--- src/rtl/painel_pkg.sv ---
// Shared types and defaults for the panel receiver: row count, default geometry
// and the 5-bit column word.
package painel_pkg;
  localparam int NROW     = 5;
  localparam int NCOL_DEF = 16;
  localparam int DIV_DEF  = 1000;

  typedef logic [NROW-1:0] col_t;

  // Counter width that stays at least one bit for degenerate sizes of 1.
  function automatic int cnt_w(input int n);
    return (n > 1) ? $clog2(n) : 1;
  endfunction
endpackage

--- src/rtl/painel_receptor_varredura_colunas.sv ---
// Column scanner: prescales clk by DIV, steps the active column index and
// registers the one-hot active-low column select.
module varredura_colunas
  import painel_pkg::*;
#(
  parameter int NCOL = NCOL_DEF,
  parameter int DIV  = DIV_DEF,
  localparam int CW  = cnt_w(NCOL),
  localparam int PW  = cnt_w(DIV)
) (
  input  logic            clk,
  input  logic            rst_n,
  output logic [CW-1:0]   scan_col,
  output logic [NCOL-1:0] col_n
);
  logic [PW-1:0]   pre_cnt_q, pre_cnt_d;
  logic [CW-1:0]   scan_col_q, scan_col_d;
  logic [NCOL-1:0] col_n_q, col_n_d;

  always_comb begin
    pre_cnt_d  = pre_cnt_q + PW'(1);
    scan_col_d = scan_col_q;
    if (pre_cnt_q == PW'(DIV - 1)) begin
      pre_cnt_d  = '0;
      scan_col_d = (scan_col_q == CW'(NCOL - 1)) ? '0 : scan_col_q + CW'(1);
    end
  end

  for (genvar gi = 0; gi < NCOL; gi++) begin : g_decode
    assign col_n_d[gi] = (scan_col_q != CW'(gi));
  end

  always_ff @(posedge clk or negedge rst_n) begin
    if (!rst_n) begin
      pre_cnt_q  <= '0;
      scan_col_q <= '0;
      col_n_q    <= '1;
    end else begin
      pre_cnt_q  <= pre_cnt_d;
      scan_col_q <= scan_col_d;
      col_n_q    <= col_n_d;
    end
  end

  assign scan_col = scan_col_q;
  assign col_n    = col_n_q;
endmodule

--- src/rtl/painel_receptor.sv ---
// Panel receiver: assembles serial row columns into a frame, commits complete
// frames atomically to the display buffer and drives the scanned LED matrix.
module painel_receptor
  import painel_pkg::*;
#(
  parameter int NCOL = NCOL_DEF,
  parameter int DIV  = DIV_DEF
) (
  input  logic            clk,
  input  logic            rst_n,
  input  logic [NROW-1:0] inRU,
  input  logic            valid,
  input  logic            sync,
  output logic            frame_done,
  output logic [NCOL-1:0] col_n,
  output logic [NROW-1:0] row
);
  localparam int CW = cnt_w(NCOL);

  col_t cap_q [NCOL];
  col_t cap_d [NCOL];
  col_t shifted [NCOL];
  col_t disp_q [NCOL];
  col_t disp_d [NCOL];
  logic [CW-1:0] cap_cnt_q, cap_cnt_d;
  logic [CW-1:0] scan_col;
  logic          commit;
  logic          frame_done_q;
  col_t          row_q, row_d;

  // Capture shift: new column enters at the right, older ones move toward 0.
  for (genvar gi = 0; gi < NCOL - 1; gi++) begin : g_shift
    assign shifted[gi] = cap_q[gi+1];
  end
  assign shifted[NCOL-1] = inRU;

  always_comb begin
    commit    = valid && (cap_cnt_q == CW'(NCOL - 1)) && (!sync || (NCOL == 1));
    cap_d     = cap_q;
    disp_d    = disp_q;
    cap_cnt_d = cap_cnt_q;
    if (valid) cap_d = shifted;
    if (commit) begin
      disp_d    = shifted;
      cap_cnt_d = '0;
    end else if (sync) begin
      cap_cnt_d = valid ? CW'(1) : '0;
    end else if (valid) begin
      cap_cnt_d = cap_cnt_q + CW'(1);
    end
    row_d = disp_q[scan_col];
  end

  always_ff @(posedge clk or negedge rst_n) begin
    if (!rst_n) begin
      for (int i = 0; i < NCOL; i++) begin
        cap_q[i]  <= '0;
        disp_q[i] <= '0;
      end
      cap_cnt_q    <= '0;
      frame_done_q <= 1'b0;
      row_q        <= '0;
    end else begin
      cap_q        <= cap_d;
      disp_q       <= disp_d;
      cap_cnt_q    <= cap_cnt_d;
      frame_done_q <= commit;
      row_q        <= row_d;
    end
  end

  varredura_colunas #(.NCOL(NCOL), .DIV(DIV)) u_varredura (
    .clk      (clk),
    .rst_n    (rst_n),
    .scan_col (scan_col),
    .col_n    (col_n)
  );

  assign frame_done = frame_done_q;
  assign row        = row_q;
endmodule

--- config.mk ---
export PLATFORM = asap7
export DESIGN_NAME = painel_receptor
export DESIGN_NICKNAME = d
export VERILOG_FILES = /design/src/rtl/painel_pkg.sv /design/src/rtl/painel_receptor_varredura_colunas.sv /design/src/rtl/painel_receptor.sv
export SDC_FILE = /design/constraint.sdc
export NUM_CORES = 1
export LEC_CHECK = 0
export BUFFER_PORTS_ARGS = -buffer_cell BUFx4_ASAP7_75t_R
export CORE_AREA = 2 2 15.9 17.5
export CORNER = WC
export CTS_CLUSTER_SIZE = 25
export DETAILED_ROUTE_END_ITERATION = 8
export DIE_AREA = 0 0 17.9 19.5
export PLACE_DENSITY = 0.86
export SLEW_MARGIN = 30
export SYNTH_ARGS = -nofsm -noshare
export SYNTH_HDL_FRONTEND = slang
export SYNTH_SLANG_ARGS = --single-unit
--- constraint.sdc ---
# times in ps, capacitances in fF
create_clock -name clk -period 590 [get_ports clk]
set_clock_uncertainty 20 [all_clocks]
set_input_delay 118 -clock clk [delete_from_list [all_inputs] [get_ports clk]]
set_output_delay 118 -clock clk [all_outputs]
set_load 5 [all_outputs]
== Yosys cells after proc, flatten, opt, wreduce, memory -nomap -nowiden ==
Cells that the tools add are included.

* $add $sub $neg: 3
* $lt $le $gt $ge: 1
* Bitwise operators: 1
* Equal/unequal tests: 18
* Reductions and logical operators: 5
* Muxes and demuxes: 9

{| class="wikitable"
|+ Operators with widths
! operator !! number
|-
| $ne A4 B4 Y1 const B || 8
|-
| $bmux W5 S4 || 1
|-
| $mux W4 || 4
|-
| $ne A4 B3 Y1 const B || 4
|-
| $add A10 B1 Y10 const B || 1
|-
| $eq A10 B10 Y1 const B || 1
|-
| $mux W10 || 1
|-
| $mux W5 || 2
|-
| $add A4 B1 Y4 const B || 2
|-
| $eq A4 B4 Y1 const B || 2
|-
| $ne A4 B2 Y1 const B || 2
|-
| $ge A5 B5 Y1 const B || 1
|-
| $not A4 Y5 || 1
|-
| $ne A4 B1 Y1 const B || 1
|-
| $reduce_bool A4 Y1 || 1
|-
| $reduce_bool A3 Y1 || 1
|-
| $logic_and A1 B1 Y1 || 2
|-
| $logic_not A1 Y1 || 1
|-
| $mux W1 || 1
|}

* Word-level logic and storage cells: 74
* Register bits after elaboration: 195
* Input port bits: 9

== Depth between registers and ports, before layout ==
Gate-level depths: netlist of the first run.

* Word-level depth: 4
* Depth in mapped cells: 7

== Cells and area by module ==
Synthesis of the first run repeated with hierarchy kept, for this count alone.

* Cell total of the unflattened synthesis: 805
* Area total of the unflattened synthesis: 130.243 um^2

{| class="wikitable"
|+ Modules (own cells, without submodules)
! module !! cells each !! instances !! area each (um^2)
|-
| painel_receptor || 685 || 1 || 111.420
|-
| varredura_colunas || 120 || 1 || 18.823
|}

== Worst setup path after synthesis of the first run ==
OpenSTA, ideal clock, no wires.

* Path kind: input to register
* Start point: input port valid
* End point: register disp_q[65] in the netlist's numbering
* Arrival time: 399.7 ps
* Library setup time: 34.2 ps
* Stages on the path: 7
* Path slack: 136.1 ps
* Cell sequence: BUFx3 INVx2 OR5x1 BUFx3 BUFx2 NAND2x1 OA21x2

* Cells in the longest elaborated chain, start to end: 2

{| class="wikitable"
|+ Ends and longest elaborated chain
! item !! RTL line !! source
|-
| start: declaration || painel_receptor.sv:12 || <nowiki>input logic valid,</nowiki>
|-
| $logic_and A1 B1 Y1 (2 in series) || painel_receptor.sv:38 || <nowiki>commit = valid && (cap_cnt_q == CW'(NCOL - 1)) && (!sync || (NCOL == 1));</nowiki>
|-
| end signal: assignment || painel_receptor.sv:65 || <nowiki>disp_q <= disp_d;</nowiki>
|-
| end: declaration || painel_receptor.sv:23 || <nowiki>col_t disp_q [NCOL];</nowiki>
|}

No other way between the ends.
A chain may end at the register's enable or synchronous reset.

== Worst setup path after layout of the first run ==
* Start point: register cap_cnt_q[3]
* End point: register disp_q[56] in the netlist's numbering

* Cells in the longest elaborated chain, start to end: 3

{| class="wikitable"
|+ Ends and longest elaborated chain
! item !! RTL line !! source
|-
| start: declaration || painel_receptor.sv:25 || <nowiki>logic [CW-1:0] cap_cnt_q, cap_cnt_d;</nowiki>
|-
| start signal: assignment || painel_receptor.sv:66 || <nowiki>cap_cnt_q <= cap_cnt_d;</nowiki>
|-
| $eq A4 B4 Y1 || painel_receptor.sv:38 ||
|-
| $logic_and A1 B1 Y1 (2 in series) || painel_receptor.sv:38 ||
|}

No other way between the ends.

==> reports/metrics.yaml, run 1 <==
placed_design:
  gp_congestion: 0.556
  post-dp-hpwl_um: 1370
  io_buffers: 30
  placed_cells: 1135
cts:
  cts_tree: "done"
  cts_buffers: 17
  cts_root_buf: "BUFx4"
  postCtsSetupRepairBufs: 0
  path_clk_slew_ps: 28
  clk_path_buf_depth: 2
  cts_sinks: 195
  clock_latency_ps: 132
  htreeDepth: 4
synth:
  synth-seq-cells: 195
  yosysSeqAreaShare: 0.572
  postSynthAreaPerCell_sq_um: 0.156
  synth_cell_types: 27
  synth_warnings: 1
  syn-instance-count: 830
  synth_area_sq_um: 129
timing:
  worst_pin_slew_ps: 213
  finalSetupTns_ps: 0
  slew_viol_final: 0
  hold_viol: 0
  rsz0062_at_grt: "no"
  setup_viol: 0
  layout_min_cycle_time_ps: 472
  max_freq_ghz: 2.12
  maxSlewHeadroom: 0.334
  period_share: 0.801
detailed_routing:
  dr.pass1.iters: 4
  post_drt_wl_per_cell_um: 1.77
  vias: 7793
  route.detailed.drc: 0
  viasPerCell: 6.65
  drt_iter0_markers: 269
  drt_wl_total_um: 2080
  antenna_left: 0
floorplan:
  start_util: 0.618
  die_h_um: 19.5
  die_w_um: 17.9
  core_area_sq_um: 209
  rows: 56
  dieArea_sq_um: 349
  io-pin-count: 31
worst_setup_path:
  critPathLaunchType: "flop"
  setup.worst_path.class: "reg2reg"
  r2r_end: "disp_q[56]"
  end_kind: "flop"
  crit_fanout: 73
  slowest_stage: "DFFASRHQNx1"
  cp_slowest_stage_delay_ps: 98
  cp_num_buf_inv: 1
  reg2regPathDepth: 5
  path_cells: "OR2x2 > OR5x1 > BUFx6f > NAND2x1 > OA21x2"
  cp_data_arrival_time_ps: 544
  rrSetupSlack_ps: 118
  required_ps: 662
  reg2reg_from: "cap_cnt_q[3]"
  crit_family: "simple AND/OR/NAND/NOR gates"
final_layout:
  n_antenna_cell: 0
  fin_nets: 1055
  fin_cells: 1171
  syn2layout_area_growth_pct: 15.7
  drive_gt1_frac: 0.287
pwr:
  vdd_drop_max_v: 0.00211
  p_per_area_nw_per_um2: 4060
  p_int_w: 0.000429
  switchingPower_w: 0.000176
  power_frac_seq: 0.498
  clkPwrFrac: 0.378
  cellLeakagePower_nw: 1440
  swShare: 0.291
  combPwrFrac: 0.124
global_route:
  grt_pass1_vias: 7057
  grt_max_degree: 79
  grt_pass1_wl_um: 3390
  grt.total_usage: 0.0726
  grt_overflow: 0
hold_path:
  whs_path_depth: 2
  min_to: "cap_q[0]"
  worst_hold_startpoint: "inRU[0]"
  worst_hold_path_type: "in2reg"
run_status:
  outcome: "finished clean"
job:
  drv_cap: 0
==> flip-flops by register name, summed over array words and instances, names as in the netlist <==
| signal | count |
|---|---|
| u_varredura.col_n | 16 |
| cap_cnt_q | 4 |
| u_varredura.scan_col | 4 |
| disp_q | 80 |
| u_varredura.pre_cnt_q | 10 |
| cap_q | 75 |
| frame_done | 1 |
| row | 5 |
==> synthesized netlist by cell type <==
master | count | area share
OAI21x1 | 1 | 0.00090
DFFASRHQNx1 | 195 | 0.57
INVx1 | 105 | 0.036
XNOR2x2 | 4 | 0.0050
OR2x4 | 1 | 0.00090
NOR2x1 | 8 | 0.0054
OA211x2 | 41 | 0.037
AND3x1 | 13 | 0.0088
OR4x2 | 2 | 0.0018
AND2x2 | 41 | 0.028
TIEHIx1 | 1 | 0.00034
NAND2x1 | 160 | 0.11
OR5x1 | 3 | 0.0027
OR3x1 | 19 | 0.013
BUFx6f | 1 | 0.0011
AND4x1 | 1 | 0.00079
OR2x2 | 2 | 0.0014
XNOR2x1 | 2 | 0.0027
AO21x1 | 13 | 0.0088
BUFx2 | 47 | 0.027
AOI21x1 | 31 | 0.028
INVx2 | 2 | 0.00090
OR4x1 | 10 | 0.0079
XOR2x2 | 2 | 0.0025
BUFx3 | 4 | 0.0027
OA21x2 | 116 | 0.092
OA33x2 | 5 | 0.0056
==> repair_timing <==
action	in CTS	in global routing
hold buffers	1	2
resized for setup	0	0
hold endpoints to repair	21	27
==> worst max path at each step <==
| stage | from | cells past startpoint | to |
|---|---|---|---|
| finish | cap_cnt_q[3] | 5 | disp_q[56] |
| global route | cap_cnt_q[3] | 5 | disp_q[56] |
| CTS | cap_cnt_q[3] | 5 | disp_q[76] |
| detailed placement | sync | 6 | disp_q[79] |
| global placement | sync | 6 | disp_q[79] |
| floorplan | valid | 7 | disp_q[65] |
==> power by group through the flow <==
stage	Sequential [W]	Clock (W)	Combinational [W]
final	0.000302	0.000229	0.0000752
after global routing	0.000303	0.000240	0.0000796
after CTS	0.000302	0.000231	0.0000740
after detailed placement	0.000308	0	0.0000734
after global placement	0.000308	0	0.0000709
after floorplan	0.000305	0	0.0000595
==> cell type report <==
cell class | instances | area (sq um)
clock buffer | 18 | 3.54
clock inverter | 14 | 2.30
fill | 999 | 59.6
inverter | 107 | 4.77
tap | 112 | 3.27
timing repair buffer | 55 | 6.50
tie | 195 | 8.53
multi-input combinational | 475 | 46.6
sequential | 195 | 73.9
==> routing by layer <==
layer,wire length [um],GRT usage
M6,0,0
M2,742,0.171
M4,225,0.0187
M3,1060,0.147
M7,0,0
M5,48,0.0183
==> per-stage QoR <==
stage / worst slack [ps] / cell area, sq um / power [W] / utilization / hold slack, ps
final: 118 / 149 / 0.000606 / 0.715 / 6.71
after global routing: 112 / 149 / 0.000623 / 0.715 / 0.0302
after CTS: 126 / 149 / 0.000607 / 0.712 / 7.10
after detailed placement: 72.9 / 143 / 0.000381 / 0.684 / 65.9
after global placement: 77.5 / 142 / 0.000379 / 0.680 / 64.0
after floorplan: 136 / 138 / 0.000365 / - / 55.2
==> cell families (layout without fill, tap and decap cells) <==
kind of cell    count (synthesis)  after routing  synth area share
compound gates                207            207             0.172
xor+xnor                        8              8            0.0102
buf+inv                       159            194            0.0668
flops                         195            195             0.572
other cells                     1            195          0.000339
simple gates                  260            260             0.179
==> worst register-to-register path, delay by kind of cell, from the launching register on <==
kind,cells,stage delay (ps)
buffers and inverters,1,84
and+or+nand+nor,3,194
DFF,1,98
AOI/OAI and AO/OA,1,39
==> placed cells by master (no fill, tap or decap), types with 3 or more instances in the layout <==
cell type    netlist  final
INVx4              0      5
INVx1            105    104
AND2x2            41     41
AO21x1            13     13
AOI21x1           31     31
OR4x1             10     10
DFFASRHQNx1      195    195
BUFx6f             1      6
BUFx10             0     16
OA33x2             5      5
OA211x2           41     41
NAND2x1          160    160
BUFx4              0     30
TIEHIx1            1    195
BUFx2             47     11
INVx3              0      3
OR3x1             19     19
NOR2x1             8      8
XNOR2x2            4      4
AND3x1            13     13
OA21x2           116    116
OR5x1              3      3
(Power assumes the default switching activity.)
==> run 2: changes to the inputs <==
Clock period 590 ps to 443 ps, I/O delays scaled along.
==> run 2 against run 1 <==
Effect of this change: setup slack lost 110 ps; non-clock buffer count increased by 35; design area rose by 1.6%; worst hold slack better by 0.27 ps; total power grew 33%; global-route usage up 0.40 points; first-iteration DRC count fell by 8.9%; combinational power grew 34%; critical path depth stayed put; via count grew 2.9%; critical endpoint unchanged.
==> reports/metrics.yaml, run 2 (same netlist as run 1, synthesis figures left out) <==
pwr:
  power_frac_seq: 0.499  # about the same
  combPwrFrac: 0.125  # about the same
  swShare: 0.284  # -0.00638
  cellLeakagePower_nw: 1500  # +4.6%
  vdd_drop_max_v: 0.00312  # +48%
  p_int_w: 0.000574  # +34%
  switchingPower_w: 0.000229  # +30%
  clkPwrFrac: 0.376  # -0.002
  p_per_area_nw_per_um2: 5300  # +31%
hold_path:
  worst_hold_startpoint: "sync"
  min_to: "cap_cnt_q[1]"
  whs_path_depth: 4  # +2
  worst_hold_path_type: "in2reg"
detailed_routing:
  drt_iter0_markers: 245  # -8.9%
  post_drt_wl_per_cell_um: 1.79  # +1.0%
  antenna_left: 0  # unchanged
  viasPerCell: 6.65  # about the same
  route.detailed.drc: 0  # unchanged
  dr.pass1.iters: 4  # unchanged
  drt_wl_total_um: 2160  # +4.0%
  vias: 8016  # +2.9%
timing:
  max_freq_ghz: 2.29  # +8.3%
  period_share: 0.984  # +0.184
  worst_slack_ps: 7.00  # -111 ps
  layout_min_cycle_time_ps: 436  # -36.3 ps
  slew_viol_final: 0  # unchanged
  setup_viol: 0  # unchanged
  hold_ws_ps: 6.99  # +0.273 ps
  worst_pin_slew_ps: 213  # -0.0575 ps
  maxSlewHeadroom: 0.334  # about the same
  rsz0062_at_grt: "yes"
  hold_viol: 0  # unchanged
worst_setup_path:
  critPathLaunchType: "flop"
  crit_fanout: 19  # -74%
  cp_data_arrival_time_ps: 509  # -35 ps
  setup.worst_path.class: "reg2reg"
  end_kind: "flop"
  r2r_end: "disp_q[56]"
  reg2regPathDepth: 5  # unchanged
  rrSetupSlack_ps: 7  # -111 ps
  required_ps: 516  # -146 ps
  reg2reg_from: "cap_cnt_q[3]"
final_layout:
  fin_area_sq_um: 152  # +1.6%
  mostFrequentLayoutCells: "195 x DFFASRHQNx1, 195 x TIEHIx1, 160 x NAND2x1"
  largest_reg_flops: 80  # unchanged
  syn2layout_area_growth_pct: 17.5
  ff_latch_area_sq_um: 73.9  # unchanged
  largest_register: "disp_q"
  multi_input_area_sq_um: 46.6  # unchanged
  n_antenna_cell: 0  # unchanged
  n_fill_cell: 966  # -3.3%
  fin_cells: 1205  # +2.9%
  drive_gt1_frac: 0.308  # +0.0213
  fin_nets: 1090  # +3.3%
floorplan:
  dieArea_sq_um: 349  # unchanged
  core_area_sq_um: 209  # unchanged
  die_w_um: 17.9  # unchanged
  start_util: 0.618  # unchanged
  io-pin-count: 31  # unchanged
  die_h_um: 19.5  # unchanged
  rows: 56  # unchanged
placed_design:
  detailedPlace.worstSlack_ps: -24.4  # -97.3 ps
  placed_cell_area_sq_um: 145  # +1.7%
  placed_cells: 1164  # +2.6%
  io_buffers: 30  # unchanged
  gp_congestion: 0.564  # +1.4%
  post-dp-hpwl_um: 1460  # +6.9%
global_route:
  grt_pass1_vias: 7375  # +4.5%
  grt_max_degree: 68  # -14%
  grt.total_usage: 0.0766  # +0.00403
  grt_overflow: 0  # unchanged
  grt_pass1_wl_um: 3600  # +6.4%
cts:
  cts_sinks: 195  # unchanged
  postCtsSetupRepairBufs: 0  # unchanged
  cts_root_buf: "BUFx4"
  path_clk_slew_ps: 26  # -2 ps
  htreeDepth: 4  # unchanged
  clk_path_buf_depth: 2  # unchanged
  cts_buffers: 17  # unchanged
  clock_latency_ps: 127  # -5 ps
  cts_tree: "done"
job:
  drv_cap: 0  # unchanged
run_status:
  outcome: "finished clean"
==> run 2: cell count changes in the layout (fill, tap and decap cells not counted), sizes merged <==
cell     previous run  this run
BUF                73       109
CKINVDC             4         3
INV               117       116
==> run 2: routing by layer <==
metal	GRT usage	wire length, um
M3	0.159	1120
M6	0	0
M4	0.0178	243
M5	0.0166	40
M2	0.182	757
M7	0	0
==> run 2: critical path, stage by stage, from the launching register on <==
cell	delay, ps
DFFASRHQNx1	97
OR2x2	42
OR5x1	94
BUFx3	70
NAND2x1	35
OA21x2	37
==> run 2: worst max path at each step <==
stage	startpoint	endpoint	cells after the start
4_1_cts	cap_cnt_q[3]	disp_q[19]	5
5_1_grt	cap_cnt_q[3]	disp_q[56]	5
3_3_place_gp	sync	disp_q[39]	6
3_5_place_dp	sync	disp_q[19]	6
2_1_floorplan	u_varredura.pre_cnt_q[5]	u_varredura.scan_col[3]	5
6_report	cap_cnt_q[3]	disp_q[56]	5
==> run 2: power groups by stage <==
stage / sequential (W) / clock (W) / combinational, W
global route: 0.000404 / 0.000316 / 0.000107
floorplan: 0.000407 / 0 / 0.0000789
detailed placement: 0.000410 / 0 / 0.0000979
global placement: 0.000409 / 0 / 0.0000952
CTS: 0.000402 / 0.000304 / 0.000100
finish: 0.000402 / 0.000303 / 0.000101
==> run 2: per-stage QoR <==
| step | utilization | total power [W] | setup TNS (ps) |
|---|---|---|---|
| 6_report | 0.726 | 0.000805 | 0 |
| 3_3_place_gp | 0.692 | 0.000504 | -587 |
| 4_1_cts | 0.726 | 0.000806 | 0 |
| 3_5_place_dp | 0.695 | 0.000507 | -805 |
| 2_1_floorplan | - | 0.000485 | 0 |
| 5_1_grt | 0.726 | 0.000826 | -0.619 |
==> run 2: final cells by class <==
type / count / area share
flip-flops and latches: 195 / 0.487
multi-input cells: 475 / 0.307
repair buffers: 90 / 0.0601
tie cells: 195 / 0.0562
inverters: 107 / 0.0313
clock buffers: 19 / 0.0247
well taps: 112 / 0.0215
clock inverters: 12 / 0.0119
==> run 2: timing repair <==
item / in CTS / in global routing
endpoints found under the hold margin: 61 / 0
hold buffers: 10 / 0
endpoints found under the setup margin: 0 / 15
==> run 3: changes to the inputs <==
Settings changed: ABC_AREA set to 1, CORE_AREA 2 2 15.9 17.5 to 2 2 16.7 18.3, DIE_AREA 0 0 17.9 19.5 to 0 0 18.7 20.3.
==> run 3 against run 2 <==
Effect of this change: final cell count increased by 7.3%; sequential cell count unchanged; first-iteration DRC count decreased by 3.3%; synthesized cell count increased by 12%; combinational power decreased by 19%; die area increased by 8.8%; critical path depth unchanged; worst hold slack got worse by 2.0 ps; via count increased by 7.2%; sequential power decreased by 9.5%; sequential share of layout area decreased by 3.4 points.
==> reports/metrics.yaml, run 3 <==
run_status:
  outcome: "finished clean"
pwr:
  power_w: 0.000749  # -6.9%
  vdd_drop_max_v: 0.00206  # -34%
  combPwrFrac: 0.109  # -0.016
  switchingPower_w: 0.000228  # -0.59%
  p_per_area_nw_per_um2: 4590  # -13%
  cellLeakagePower_nw: 1730  # +15%
  power_frac_seq: 0.486  # -0.013
  clkPwrFrac: 0.405  # +0.029
  swShare: 0.304  # +0.0193
  p_int_w: 0.000520  # -9.5%
hold_path:
  worst_hold_path_type: "in2async"
detailed_routing:
  post_drt_wl_per_cell_um: 1.80  # +0.41%
  antenna_left: 0  # unchanged
  viasPerCell: 6.64  # -0.12%
  wl_m3_um: 1220  # +9.7%
  drt_iter0_markers: 237  # -3.3%
  dr.pass1.iters: 4  # unchanged
  route.detailed.drc: 0  # unchanged
  route.m4.wl_um: 237  # -2.5%
  routedLengthm2_um: 841  # +11%
  drt_wl_total_um: 2320  # +7.7%
  vias: 8591  # +7.2%
synth:
  yosys.area.top_type: "DFFASRHQNx1"
  synth_area_sq_um: 144  # +11%
  synth_compound_area_frac: 0.248  # +0.0758
  ys.flop_type: "DFFASRHQNx1"
  synth-seq-cells: 195  # unchanged
  synthTopCellsByArea: "DFFASRHQNx1 51%, OAI21x1 17%, AOI21x1 7.6%"
  postSynthAreaPerCell_sq_um: 0.155  # -0.60%
  synth_cell_types: 24  # -11%
  synth_warnings: 1  # unchanged
  syn-instance-count: 929  # +12%
  synthAdderAreaFrac: 0  # unchanged
  synth_comb_area_leader: "compound AO/OA/AOI/OAI gates"
  synth-simple-area-share: 0.149  # -0.0298
  synth.most_common_cell: "OAI21x1"
  yosysSeqAreaShare: 0.514  # -0.0579
  synth_top_cell_area_share: 0.514  # -0.0579
  synthArstFlopShare: 1.00  # unchanged
  post_synth_xor_area_fraction: 0.00781  # -0.00235
  yosys-top-cells-count: "206 x OAI21x1, 195 x DFFASRHQNx1, 119 x INVx1, 106 x NOR2x1, 94 x AOI21x1"
worst_setup_path:
  r2r_end: "disp_q[76]"
  crit_fanout: 19  # unchanged
  path_cells: "NOR3x1 > NAND3x1 > BUFx6f > OAI21x1 > OAI21x1"
  worst_path_most_repeated_cell: "OAI21x1"
  cp_data_arrival_time_ps: 471  # -38 ps
  setup.worst_path.class: "reg2reg"
  rrSetupSlack_ps: 40  # +33 ps
  cp_slowest_stage_delay_ps: 119  # +22 ps
  end_kind: "flop"
  reg2regPathDepth: 5  # unchanged
  slowest_stage: "DFFASRHQNx1"
  critPathLaunchType: "flop"
  critical_path_cell_count: 5  # unchanged
  cp_num_buf_inv: 1  # unchanged
  crit_family: "flip-flops"
  reg2reg_from: "cap_cnt_q[1]"
  required_ps: 511  # -5 ps
global_route:
  grt_pass1_wl_um: 3960  # +10%
  grt_max_degree: 58  # -15%
  grt.total_usage: 0.0778  # +0.00117
  grt_pass1_vias: 8134  # +10%
  grt_overflow: 0  # unchanged
final_layout:
  syn2layout_area_growth_pct: 13.5
  n_antenna_cell: 0  # unchanged
  layout_commonest_cell: "OAI21x1"
  n_fill_cell: 1147  # +19%
  fin_cells: 1293  # +7.3%
  mostFrequentLayoutCells: "206 x OAI21x1, 195 x DFFASRHQNx1, 195 x TIEHIx1"
  fin_nets: 1173  # +7.6%
  largest_reg_flops: 80  # unchanged
  largest_register: "disp_q"
  drive_gt1_frac: 0.174  # -0.135
timing:
  period_share: 0.910  # -0.0738
  maxSlewHeadroom: 0.398  # +0.0639
  setup_viol: 0  # unchanged
  max_freq_ghz: 2.48  # +8.1%
  slew_viol_final: 0  # unchanged
  hold_viol: 0  # unchanged
  worst_pin_slew_ps: 193  # -20.5 ps
  hold_ws_ps: 5.02  # -1.97 ps
  finalSetupTns_ps: 0  # unchanged
  layout_min_cycle_time_ps: 403  # -32.7 ps
  rsz0062_at_grt: "no"
floorplan:
  io-pin-count: 31  # unchanged
  die_w_um: 18.7  # +4.5%
  rows: 59  # +5.4%
  dieArea_sq_um: 380  # +8.8%
  die_h_um: 20.3  # +4.1%
  start_util: 0.617  # -0.00149
  core_area_sq_um: 233  # +12%
cts:
  htreeDepth: 4  # unchanged
  cts_tree: "done"
  cts_sinks: 195  # unchanged
  postCtsSetupRepairBufs: 0  # unchanged
  cts_root_buf: "BUFx4"
  clk_path_buf_depth: 2  # unchanged
  clock_latency_ps: 127  # about the same
  path_clk_slew_ps: 27  # about the same
  cts_buffers: 17  # unchanged
job:
  drv_cap: 0  # unchanged
placed_design:
  post-dp-hpwl_um: 1570  # +7.0%
  gp_congestion: 0.570  # +1.2%
  placed_cells: 1250  # +7.4%
  io_buffers: 30  # unchanged
run 3: changes by cell type in the layout (fill, tap and decap cells not counted), moves of 41 or more:
cell / previous run / this run
NAND2x1: 160 / 26
NOR2x1: 8 / 106
OA211x2: 41 / 0
OAI21x1: 1 / 206
OA21x2: 116 / 1
AOI21x1: 31 / 94
run 3: kinds of logic (layout without fill, tap and decap cells):
group	count (synthesis)	count (layout)
buffers and inverters	183	235
AOI/OAI and AO/OA	307	307
DFF	195	195
other	1	195
and+or+nand+nor	236	236
xor gates and xnor gates	7	7
run 3: repair_timing:
item                                    4_1_cts  5_1_grt
resized for setup                             0        0
endpoints found under the setup margin        0        0
endpoints found under the hold margin        73        1
hold buffers                                 10        1
run 3: how the worst max path moves through the flow:
stage	start	to	slack (ps)
2_1_floorplan	cap_cnt_q[0]	disp_q[31]	47
3_5_place_dp	u_varredura.pre_cnt_q[6]	u_varredura.scan_col[2]	46
5_1_grt	u_varredura.scan_col[0]	row[3]	20
4_1_cts	cap_cnt_q[1]	disp_q[72]	40
6_report	cap_cnt_q[1]	disp_q[76]	40
3_3_place_gp	u_varredura.scan_col[0]	row[3]	52
run 3: metal layers:
metal,up-vias,share of wire,global-route usage
M1,3220,-,-
M2,4875,0.36,0.187
M3,471,0.53,0.163
M4,25,0.10,0.0175
M5,0,0.0090,0.0124
M6,0,0,0
M7,-,0,0
run 3: power by group through the flow:
stage	Sequential (W)	Clock [W]	Combinational, W
after floorplan	0.000367	0	0.0000639
after global placement	0.000371	0	0.0000772
after detailed placement	0.000372	0	0.0000789
after CTS	0.000365	0.000306	0.0000802
after global routing	0.000367	0.000318	0.0000868
final	0.000364	0.000304	0.0000814
run 3: layout make-up:
cell class | count | area, sq um | area share
inverter | 124 | 5.57 | 0.0341
tie | 195 | 8.53 | 0.0523
timing repair buffer | 81 | 8.34 | 0.0511
tap | 118 | 3.44 | 0.0211
clock buffer | 21 | 4.02 | 0.0247
clock inverter | 9 | 1.27 | 0.00777
sequential | 195 | 73.9 | 0.453
multi-input combinational | 550 | 58.1 | 0.356
run 3: worst register-to-register path, stage delays in order, from the launching register on:
cell and delay [ps]:
DFFASRHQNx1 119, NOR3x1 40, NAND3x1 64, BUFx6f 64
OAI21x1 40, OAI21x1 17
run 3: per-stage QoR:
stage,utilization,setup WS [ps],instance area [sq um]
2_1_floorplan,-,46.6,152
3_3_place_gp,0.672,52.1,157
3_5_place_dp,0.672,45.6,157
4_1_cts,0.698,40.1,163
5_1_grt,0.700,20.4,163
6_report,0.700,39.7,163
